$ cat src/rtl/bcd_serial_addsub_seq.sv
// Serial packed-BCD adder/subtractor. Processes one byte (two BCD digits) per clock,
// low byte first. Subtraction is done as a + nines'-complement(b) + 1.
module bcd_serial_addsub_seq #(
   parameter int unsigned NBYTES = 4
) (
   input  logic                  clk,
   input  logic                  rst_n,
   input  logic                  start,
   input  logic                  sub,
   input  logic [8*NBYTES-1:0]   a,
   input  logic [8*NBYTES-1:0]   b,
   output logic                  busy,
   output logic                  done,
   output logic [8*NBYTES-1:0]   result,
   output logic                  c_out,
   output logic                  err
);

   localparam int unsigned IW = (NBYTES > 1) ? $clog2(NBYTES) : 1;
   localparam logic [IW-1:0] LastIdx = IW'(NBYTES - 1);

   typedef enum logic [1:0] {StIdle, StRun, StDone} state_e;

   state_e              state_q;
   logic [8*NBYTES-1:0] a_q;
   logic [8*NBYTES-1:0] b_q;
   logic                sub_q;
   logic [IW-1:0]       idx_q;
   logic                carry_q;

   logic [7:0]          a_byte;
   logic [7:0]          b_byte;
   logic [4:0]          lo_res;
   logic [4:0]          hi_res;
   logic [7:0]          byte_res;
   logic                byte_bad;

   // One decimal digit: returns {cout, digit}. b is nines'-complemented (4-bit wrap) in sub mode.
   function automatic logic [4:0] bcd_digit(input logic [3:0] ad, input logic [3:0] bd,
                                            input logic s, input logic cin);
      logic [3:0] bp;
      logic [4:0] sum;
      bp  = s ? (4'd9 - bd) : bd;
      sum = {1'b0, ad} + {1'b0, bp} + {4'd0, cin};
      if (sum > 5'd9) begin
         bcd_digit = {1'b1, sum[3:0] + 4'd6};
      end else begin
         bcd_digit = {1'b0, sum[3:0]};
      end
   endfunction

   // Arithmetic for the byte currently selected by idx_q.
   always_comb begin
      a_byte   = a_q[{idx_q, 3'b000} +: 8];
      b_byte   = b_q[{idx_q, 3'b000} +: 8];
      lo_res   = bcd_digit(a_byte[3:0], b_byte[3:0], sub_q, carry_q);
      hi_res   = bcd_digit(a_byte[7:4], b_byte[7:4], sub_q, lo_res[4]);
      byte_res = {hi_res[3:0], lo_res[3:0]};
      byte_bad = (a_byte[3:0] > 4'd9) || (a_byte[7:4] > 4'd9) ||
                 (b_byte[3:0] > 4'd9) || (b_byte[7:4] > 4'd9);
   end

   // Control FSM with registered outputs; reset has priority over start.
   always_ff @(posedge clk) begin
      if (!rst_n) begin
         state_q <= StIdle;
         a_q     <= '0;
         b_q     <= '0;
         sub_q   <= 1'b0;
         idx_q   <= '0;
         carry_q <= 1'b0;
         busy    <= 1'b0;
         done    <= 1'b0;
         result  <= '0;
         c_out   <= 1'b0;
         err     <= 1'b0;
      end else begin
         unique case (state_q)
            StIdle, StDone: begin
               done <= 1'b0;
               if (start) begin
                  a_q     <= a;
                  b_q     <= b;
                  sub_q   <= sub;
                  idx_q   <= '0;
                  carry_q <= sub;
                  err     <= 1'b0;
                  c_out   <= 1'b0;
                  result  <= '0;
                  busy    <= 1'b1;
                  state_q <= StRun;
               end else begin
                  state_q <= StIdle;
               end
            end
            StRun: begin
               result[{idx_q, 3'b000} +: 8] <= byte_res;
               carry_q <= hi_res[4];
               err     <= err | byte_bad;
               if (idx_q == LastIdx) begin
                  // Sub mode: a final carry means no borrow.
                  c_out   <= sub_q ? ~hi_res[4] : hi_res[4];
                  busy    <= 1'b0;
                  done    <= 1'b1;
                  state_q <= StDone;
               end else begin
                  idx_q <= idx_q + 1'b1;
               end
            end
            default: begin
               busy    <= 1'b0;
               done    <= 1'b0;
               state_q <= StIdle;
            end
         endcase
      end
   end

endmodule

$ cat config.mk
export PLATFORM = asap7
export DESIGN_NAME = bcd_serial_addsub_seq
export DESIGN_NICKNAME = d
export VERILOG_FILES = /design/src/rtl/bcd_serial_addsub_seq.sv
export SDC_FILE = /design/constraint.sdc
export NUM_CORES = 1
export LEC_CHECK = 0
export ABC_AREA = 1
export BUFFER_PORTS_ARGS = -buffer_cell BUFx4_ASAP7_75t_R
export CAP_MARGIN = 20
export CORE_MARGIN = 2
export CORE_UTILIZATION = 45
export CORNER = BC
export CTS_CLUSTER_SIZE = 24
export DETAILED_ROUTE_END_ITERATION = 7
export HOLD_SLACK_MARGIN = 2.0
export PLACE_DENSITY = 0.7
export SYNTH_ARGS = -nofsm -noshare
export SYNTH_HDL_FRONTEND = slang
export SYNTH_SLANG_ARGS = --single-unit
$ cat constraint.sdc
# times in ps, capacitances in fF
create_clock -name clk -period 587 [get_ports clk]
set_clock_uncertainty 5 [all_clocks]
set_input_delay 58.7 -clock clk [delete_from_list [all_inputs] [get_ports clk]]
set_output_delay 58.7 -clock clk [all_outputs]
set_load 2 [all_outputs]
==> metrics.cfg, run 1 <==
[placement]
pre_cts_ws_ps=20.0
hpwl_um=1430
place_congestion=0.579
postPlaceCellArea_sq_um=95.1
io_buffers=103

[synthesis]
synth_area_sq_um=84.1
ys_types=34
seq_area_frac_synth_pct=36.8
synthXorXnorAreaFrac_pct=1.14
syn-num-nets=745
synthAdderAreaFrac_pct=1.37
async_flop_share_pct=0
synth_simple_gate_area_share_pct=18.8
synth_flop_cell=DFFHQNx1
syn_avg_cell_area_sq_um=0.125
synthCells=672
ys_ff_latch=106
synth-warning-count=1
synth_comb_area_leader=compound AO/OA/AOI/OAI gates
synth_compound_area_share_pct=32.1

[global_route]
overflow=0
grt_max_degree=85
grt_pass1_vias=5469
grt_pass1_wl_um=2880
grtUsageTotal_pct=7.00

[routing]
drc=0
drtIter0Drc=211
wl_um=1810
firstDrtPassIters=4
ant_nets=0
vias=5950
wire_per_inst_um=2.11
viasPerCell=6.92

[status]
status=complete, no violations

[die]
chipHeight_um=17.7
dieArea_sq_um=312
die_w_um=17.7
num_rows=50
boundaryPins=104
core_area_sq_um=184
initial_core_util_pct=45.8

[clocking]
cts_buffers=9
ctsResizeCount=0
cts_tree=built
clk_path_buf_depth=2
cts.sinks=106
htreeDepth=3
clk_pin_slew_worst_paths_ps=25
clock_latency_ps=52
root_buffer=BUFx4
cts_setup_buffers=0
hold_buffers=0

[worst_setup_path]
startpoint_type=flip-flop
critPathMaxFanout=18
critPathKind=flip-flop to flip-flop
cp.required_ps=620
crit_arrival_ps=598
worst_setup_path_end_kind=flip-flop

[sta]
fmax_ghz=1.77
drv_slew=0
post-route-min-period_ps=565
worst_pin_slew_ps=183
period_share_pct=96.3
setup_viol=0
rsz0062_at_grt=no
setup_slack_ps=21.8
slew-limit-headroom_pct=42.9
finalHoldViolations=0
finalSetupTns_ps=0

[cells_and_area]
area_growth_pct=15.0
mostFrequentLayoutCells=BUFx4 (112), DFFHQNx1 (106), INVx1 (103), OA21x2 (88), NAND2x1 (83)
final_common_cell=BUFx4
finalInstanceArea_sq_um=96.8
drive_gt1_share_pct=38.6
diodes=0
final_nets=828

[power]
total_power_mw=0.700
ir_worst_vdd_mv=2.22
power.density_nw_per_um2=7230
leakagePower_nw=61.5

[flow_run]
cap_violations=0

[hold_path]
hold_class=primary input to flip-flop

registers in the layout, indices dropped and copies added (netlist names), 2 cells and up:
register	count
b_q	32
state_q	2
idx_q	2
result	32
a_q	32
layer usage:
layer  share of wire, %  wire length (um)  global-route usage [%]
M2                   42               760                    16.4
M3                   46               826                    12.9
M4                  9.1               165                    2.87
M5                  3.3                60                    2.19
M6                    0                 0                       0
M7                    0                 0                       0
report_power, final:
part	switching (mW)	internal, mW	leakage [nW]	total (mW)
registers	0.0114	0.295	17.2	0.307
logic	0.142	0.103	43.1	0.246
clock network	0.0973	0.0497	1.17	0.147
final timing paths:
| kind | depth (start not counted) | slack, ps | startpoint | end |
|---|---|---|---|---|
| setup / recovery | 19 | 22 | idx_q[1] | result[21] |
| hold reg to reg | 1 | 31 | result[29] | result[29] |
| setup reg to reg | 19 | 22 | idx_q[1] | result[21] |
| hold / removal | 2 | 20 | a[5] | a_q[5] |
cells by family (layout without fill, tap and decap cells):
| family | Yosys count | after routing |
|---|---|---|
| AOI/OAI and AO/OA | 240 | 240 |
| xor gates and xnor gates | 6 | 6 |
| adders and majority gates | 6 | 6 |
| buffers and inverters | 149 | 237 |
| DFF | 106 | 106 |
| and+or+nand+nor | 165 | 165 |
final cells by class:
class | count | area (sq um)
clock buffer | 11 | 1.11
clock inverter | 5 | 0.467
multi-input combinational | 417 | 45.1
timing repair buffer | 111 | 11.3
inverter | 110 | 4.97
fill | 947 | 87.0
sequential | 106 | 30.9
tap | 100 | 2.92
synth_stat cells (all sizes together) (4+ instances only):
library cell    n  area share, %
OA21           88             11
NOR2           32            3.7
DFFHQN        106             37
OAI21          42            5.8
AOI21          44            6.1
NAND3           8            1.5
AND3            9           0.94
NAND2          86            9.1
OA211          30            4.2
XOR2            6            1.1
AOI22           6            1.0
NOR3            4           0.76
BUF            39            3.9
AND2           23            2.5
FA              5            1.2
AO32            9            1.2
INV           110            5.9
AO21           11            1.2
AO221           4           0.69
worst max-delay path, cell delays in order, from the launching register on:
cell and delay, ps:
DFFHQNx1 53, INVx4 21, OA211x2 35, AO221x1 23, XOR2x2 26, FAx1 13, INVx1 17, FAx1 87
AOI21x1 32, OAI21x1 19, FAx1 38, INVx1 18, FAx1 26, INVx1 18, NAND3x1 24, AO21x2 27
OAI21x1 24, NOR2x2 19, OAI21x1 10, AOI21x1 10
per-stage QoR:
stage | utilization [%] | hold WS [ps] | cells
detailed placement | 51.8 | 30.4 | 843
global placement | 51.8 | 30.2 | 843
floorplan | - | 29.0 | 672
CTS | 52.6 | 18.5 | 859
finish | 52.7 | 20.0 | 860
global route | 52.7 | 16.6 | 860
No activity file was read; power rests on OpenSTA's default activity.
==> run 2: changes to the inputs <==
--- a/config.mk
+++ b/config.mk
@@ -14,7 +14,7 @@
 export CTS_CLUSTER_SIZE = 24
 export DETAILED_ROUTE_END_ITERATION = 7
 export HOLD_SLACK_MARGIN = 2.0
-export PLACE_DENSITY = 0.7
+export PLACE_DENSITY = 0.76
 export SYNTH_ARGS = -nofsm -noshare
 export SYNTH_HDL_FRONTEND = slang
 export SYNTH_SLANG_ARGS = --single-unit
==> metrics.cfg, run 2 (same netlist as run 1, synthesis figures left out) <==
[clocking]
clock_latency_ps=51
clk_path_buf_depth=2
root_buffer=BUFx4
cts.sinks=106
clk_pin_slew_worst_paths_ps=24
cts_buffers=9
cts_setup_buffers=0
hold_buffers=0
htreeDepth=3
cts_tree=built
ctsResizeCount=0

[die]
chipHeight_um=17.7
initial_core_util_pct=45.8
num_rows=50
boundaryPins=104
core_area_sq_um=184
die_w_um=17.7
dieArea_sq_um=312

[placement]
hpwl_um=1410
io_buffers=103
place_congestion=0.577

[sta]
fmax_ghz=1.77
rsz0062_at_grt=no
finalHoldViolations=0
drv_slew=0
worst_pin_slew_ps=193
period_share_pct=96.5
setup_viol=0
slew-limit-headroom_pct=39.6
post-route-min-period_ps=566

[cells_and_area]
nFillCells=920
final_util_pct=52.9
multiInputGateArea_sq_um=45.1
top_regs=a_q: 32 flops, b_q: 32 flops, result: 32 flops
regArea_sq_um=30.9
area_growth_pct=15.6
diodes=0
mostFrequentLayoutCells=BUFx4 (112), DFFHQNx1 (106), INVx1 (103), OA21x2 (88), NAND2x1 (83)
drive_gt1_share_pct=38.6
final_nets=829
final_common_cell=BUFx4

[routing]
viasPerCell=6.95
route.m4.wl_um=184
firstDrtPassIters=4
drtIter0Drc=203
wl_m3_um=790
wl_um=1790
wl_m2_um=752
drc=0
vias=5983
ant_nets=0
wire_per_inst_um=2.08

[power]
pwr-share-clk_pct=22.3
p_sw_mw=0.250
ir_worst_vdd_mv=1.98
leakagePower_nw=61.8
swShare_pct=35.1
seqPwrFrac_pct=43.1
power.density_nw_per_um2=7300
total_power_mw=0.710
internal_power_mw=0.461
p_comb_share_pct=34.6

[global_route]
grt_max_degree=85
grt_pass1_wl_um=2850
grt_pass1_vias=5476
overflow=0
grtUsageTotal_pct=6.92

[worst_setup_path]
startpoint_type=flip-flop
crit_family=adder cells
crit_chain=INVx4 > NOR2x2 > AO221x1 > XOR2x2 > FAx1 > INVx1 > MAJx2 > OA21x2 > FAx1 > INVx1 > OAI21x1 > FAx1 > INVx1 > FAx1 > INVx1 > NAND3x1 > AO21x2 > OAI21x1 > NOR2x2 > OAI21x1 > AOI21x1
crit_arrival_ps=601
cp.required_ps=622
critPathKind=flip-flop to flip-flop
cpMaxStageDelayCell=FAx1
slowest_delay_ps=59
critPathMaxFanout=18
critPathBufInv=5
worst_setup_path_end_kind=flip-flop

[hold_path]
hold_class=primary input to flip-flop

[status]
status=complete, no violations

[flow_run]
cap_violations=0

-- run 2: area by class of cell --
cell class / count / area share [%]
Multi-Input combinational cell: 417 / 46.3
Sequential cell: 106 / 31.8
Timing Repair Buffer: 112 / 11.7
Inverter: 110 / 5.11
Tap cell: 100 / 3.00
Clock buffer: 12 / 1.42
Clock inverter: 4 / 0.615
-- run 2: power groups by stage --
stage	sequential [mW]	combinational, mW	clock [mW]
5_1_grt	0.307	0.256	0.167
2_1_floorplan	0.315	0.207	0
4_1_cts	0.306	0.245	0.160
6_report	0.306	0.246	0.158
3_5_place_dp	0.317	0.245	0
3_3_place_gp	0.317	0.241	0
-- run 2: stage by stage --
| stage | setup TNS (ps) | hold WS [ps] | area (sq um) | cells | setup WS [ps] |
|---|---|---|---|---|---|
| floorplan | -225 | 29.0 | 84.5 | 672 | -26.3 |
| global placement | 0 | 30.2 | 95.3 | 845 | 32.4 |
| detailed placement | 0 | 30.2 | 95.3 | 845 | 22.2 |
| CTS | 0 | 18.2 | 97.2 | 861 | 21.6 |
| global route | 0 | 16.6 | 97.2 | 861 | 0.770 |
| finish | 0 | 19.8 | 97.2 | 861 | 20.8 |
-- run 2: final timing paths --
kind / start / to / slack, ps / depth (start not counted)
setup / recovery: idx_q[1] / result[21] / 21 / 21
hold reg to reg: result[26] / result[26] / 31 / 1
hold / removal: a[6] / a_q[6] / 20 / 2
setup reg to reg: idx_q[1] / result[21] / 21 / 21
-- run 2: layer usage --
metal | vias up | track usage [%] | part of all wire [%]
M3 | 318 | 12.3 | 44
M5 | 0 | 2.39 | 3.5
M2 | 3242 | 16.5 | 42
M6 | 0 | 0 | 0
M7 | - | 0 | 0
M1 | 2367 | - | -
M4 | 56 | 2.85 | 10
==> run 3: changes to the inputs <==
--- a/config.mk
+++ b/config.mk
@@ -15,6 +15,7 @@
 export DETAILED_ROUTE_END_ITERATION = 7
 export HOLD_SLACK_MARGIN = 2.0
 export PLACE_DENSITY = 0.76
+export RECOVER_POWER = 50
 export SYNTH_ARGS = -nofsm -noshare
 export SYNTH_HDL_FRONTEND = slang
 export SYNTH_SLANG_ARGS = --single-unit
==> metrics.cfg, run 3 (same netlist as run 1, synthesis figures left out) <==
[status]
status=complete, no violations

[cells_and_area]
final_nets=829
area_growth_pct=15.6
final_cells=861
final_common_cell=BUFx4
nFillCells=922
mostFrequentLayoutCells=BUFx4 (112), DFFHQNx1 (106), INVx1 (104), OA21x2 (88), NAND2x1 (83)
top_regs=a_q: 32 flops, b_q: 32 flops, result: 32 flops
drive_gt1_share_pct=38.5
final_util_pct=52.9
diodes=0
finalInstanceArea_sq_um=97.2

[clocking]
clock_latency_ps=51
clk_pin_slew_worst_paths_ps=24
htreeDepth=3
hold_buffers=0
cts_setup_buffers=0
cts_tree=built
clk_path_buf_depth=2
ctsResizeCount=0
cts.sinks=106
cts_buffers=9
root_buffer=BUFx4

[placement]
dp_cells=845
postPlaceCellArea_sq_um=95.3
io_buffers=103
hpwl_um=1410
place_congestion=0.577

[hold_path]
hold_class=primary input to flip-flop
hold_depth=3
hold_end=b_q[14]
worstHoldStart=b[14]

[power]
ir_worst_vdd_mv=1.98
leakagePower_nw=61.7
power.density_nw_per_um2=7310

[sta]
fmax_ghz=1.77
period_share_pct=96.3
finalHoldViolations=0
slew-limit-headroom_pct=5.89
worst_pin_slew_ps=301
setup_viol=0
post-route-min-period_ps=565
rsz0062_at_grt=no
drv_slew=0

[die]
chipHeight_um=17.7
num_rows=50
boundaryPins=104
initial_core_util_pct=45.8
die_w_um=17.7
core_area_sq_um=184
dieArea_sq_um=312

[flow_run]
cap_violations=0

[global_route]
grt_pass1_vias=5476
grt_max_degree=85
overflow=0
grtUsageTotal_pct=6.92
grt_pass1_wl_um=2850

[routing]
firstDrtPassIters=4
ant_nets=0
viasPerCell=7.02
drtIter0Drc=177
drc=0
wire_per_inst_um=2.08
wl_um=1800
vias=6043

[worst_setup_path]
r2r-start=idx_q[1]
r2r-end=result[21]
startpoint_type=flip-flop
rrSetupSlack_ps=22
critPathKind=flip-flop to flip-flop
crit_arrival_ps=600
worst_setup_path_end_kind=flip-flop
critPathMaxFanout=12
rr_worst_depth=20
cp.required_ps=622
startpoint=idx_q[1]

## run 3: changes by cell type in the layout (fill, tap and decap cells not counted)
cell and delta:
INVx1 +1, BUFx3 -1, INVx2 -1, BUFx2 +1
## run 3: how the worst max path moves through the flow
stage | endpoint | slack [ps] | cells after the start
floorplan | result[29] | -26 | 24
global placement | result[30] | 32 | 21
detailed placement | result[30] | 22 | 21
CTS | result[21] | 22 | 21
global route | result[5] | 1 | 21
finish | result[21] | 22 | 20
## run 3: routing by layer
metal	track usage, %	wire, um
M7	0	0
M6	0	0
M5	2.39	62
M4	2.85	192
M3	12.3	791
M2	16.5	749
## run 3: layout make-up
class	count	area, sq um	area share, %
Sequential cell	106	30.9	31.8
Clock inverter	4	0.598	0.615
Inverter	110	4.96	5.10
Tap cell	100	2.92	3.00
Clock buffer	12	1.39	1.42
Timing Repair Buffer	112	11.4	11.7
Multi-Input combinational cell	417	45.1	46.3
## run 3: critical path, stage by stage (launching register included)
cell and delay (ps):
DFFHQNx1 52, BUFx2 39, NAND2x1 29, OAI22x1 24, NOR2x1 21, AND2x2 21
NAND2x1 9, XOR2x2 28, FAx1 58, INVx1 28, OAI21x1 19, FAx1 37
INVx1 18, FAx1 26, INVx1 18, NAND3x1 24, AO21x2 27, OAI21x1 24
NOR2x2 19, OAI21x1 10, AOI21x1 10
## run 3: where the power goes
group	switching (mW)	internal [mW]	leakage [nW]	total, mW
clock network	0.0963	0.0620	1.38	0.158
logic	0.143	0.104	43.2	0.246
registers	0.0108	0.295	17.2	0.306
total	0.250	0.461	61.7	0.711
## run 3: per-stage QoR
step           total power [mW]  setup WS [ps]  setup TNS [ps]  hold slack [ps]
2_1_floorplan             0.522          -26.3            -225             29.0
3_3_place_gp              0.558           32.4               0             30.2
3_5_place_dp              0.562           22.2               0             30.2
4_1_cts                   0.711           21.6               0             18.2
5_1_grt                   0.731           1.39               0             16.6
6_report                  0.711           21.9               0             20.1
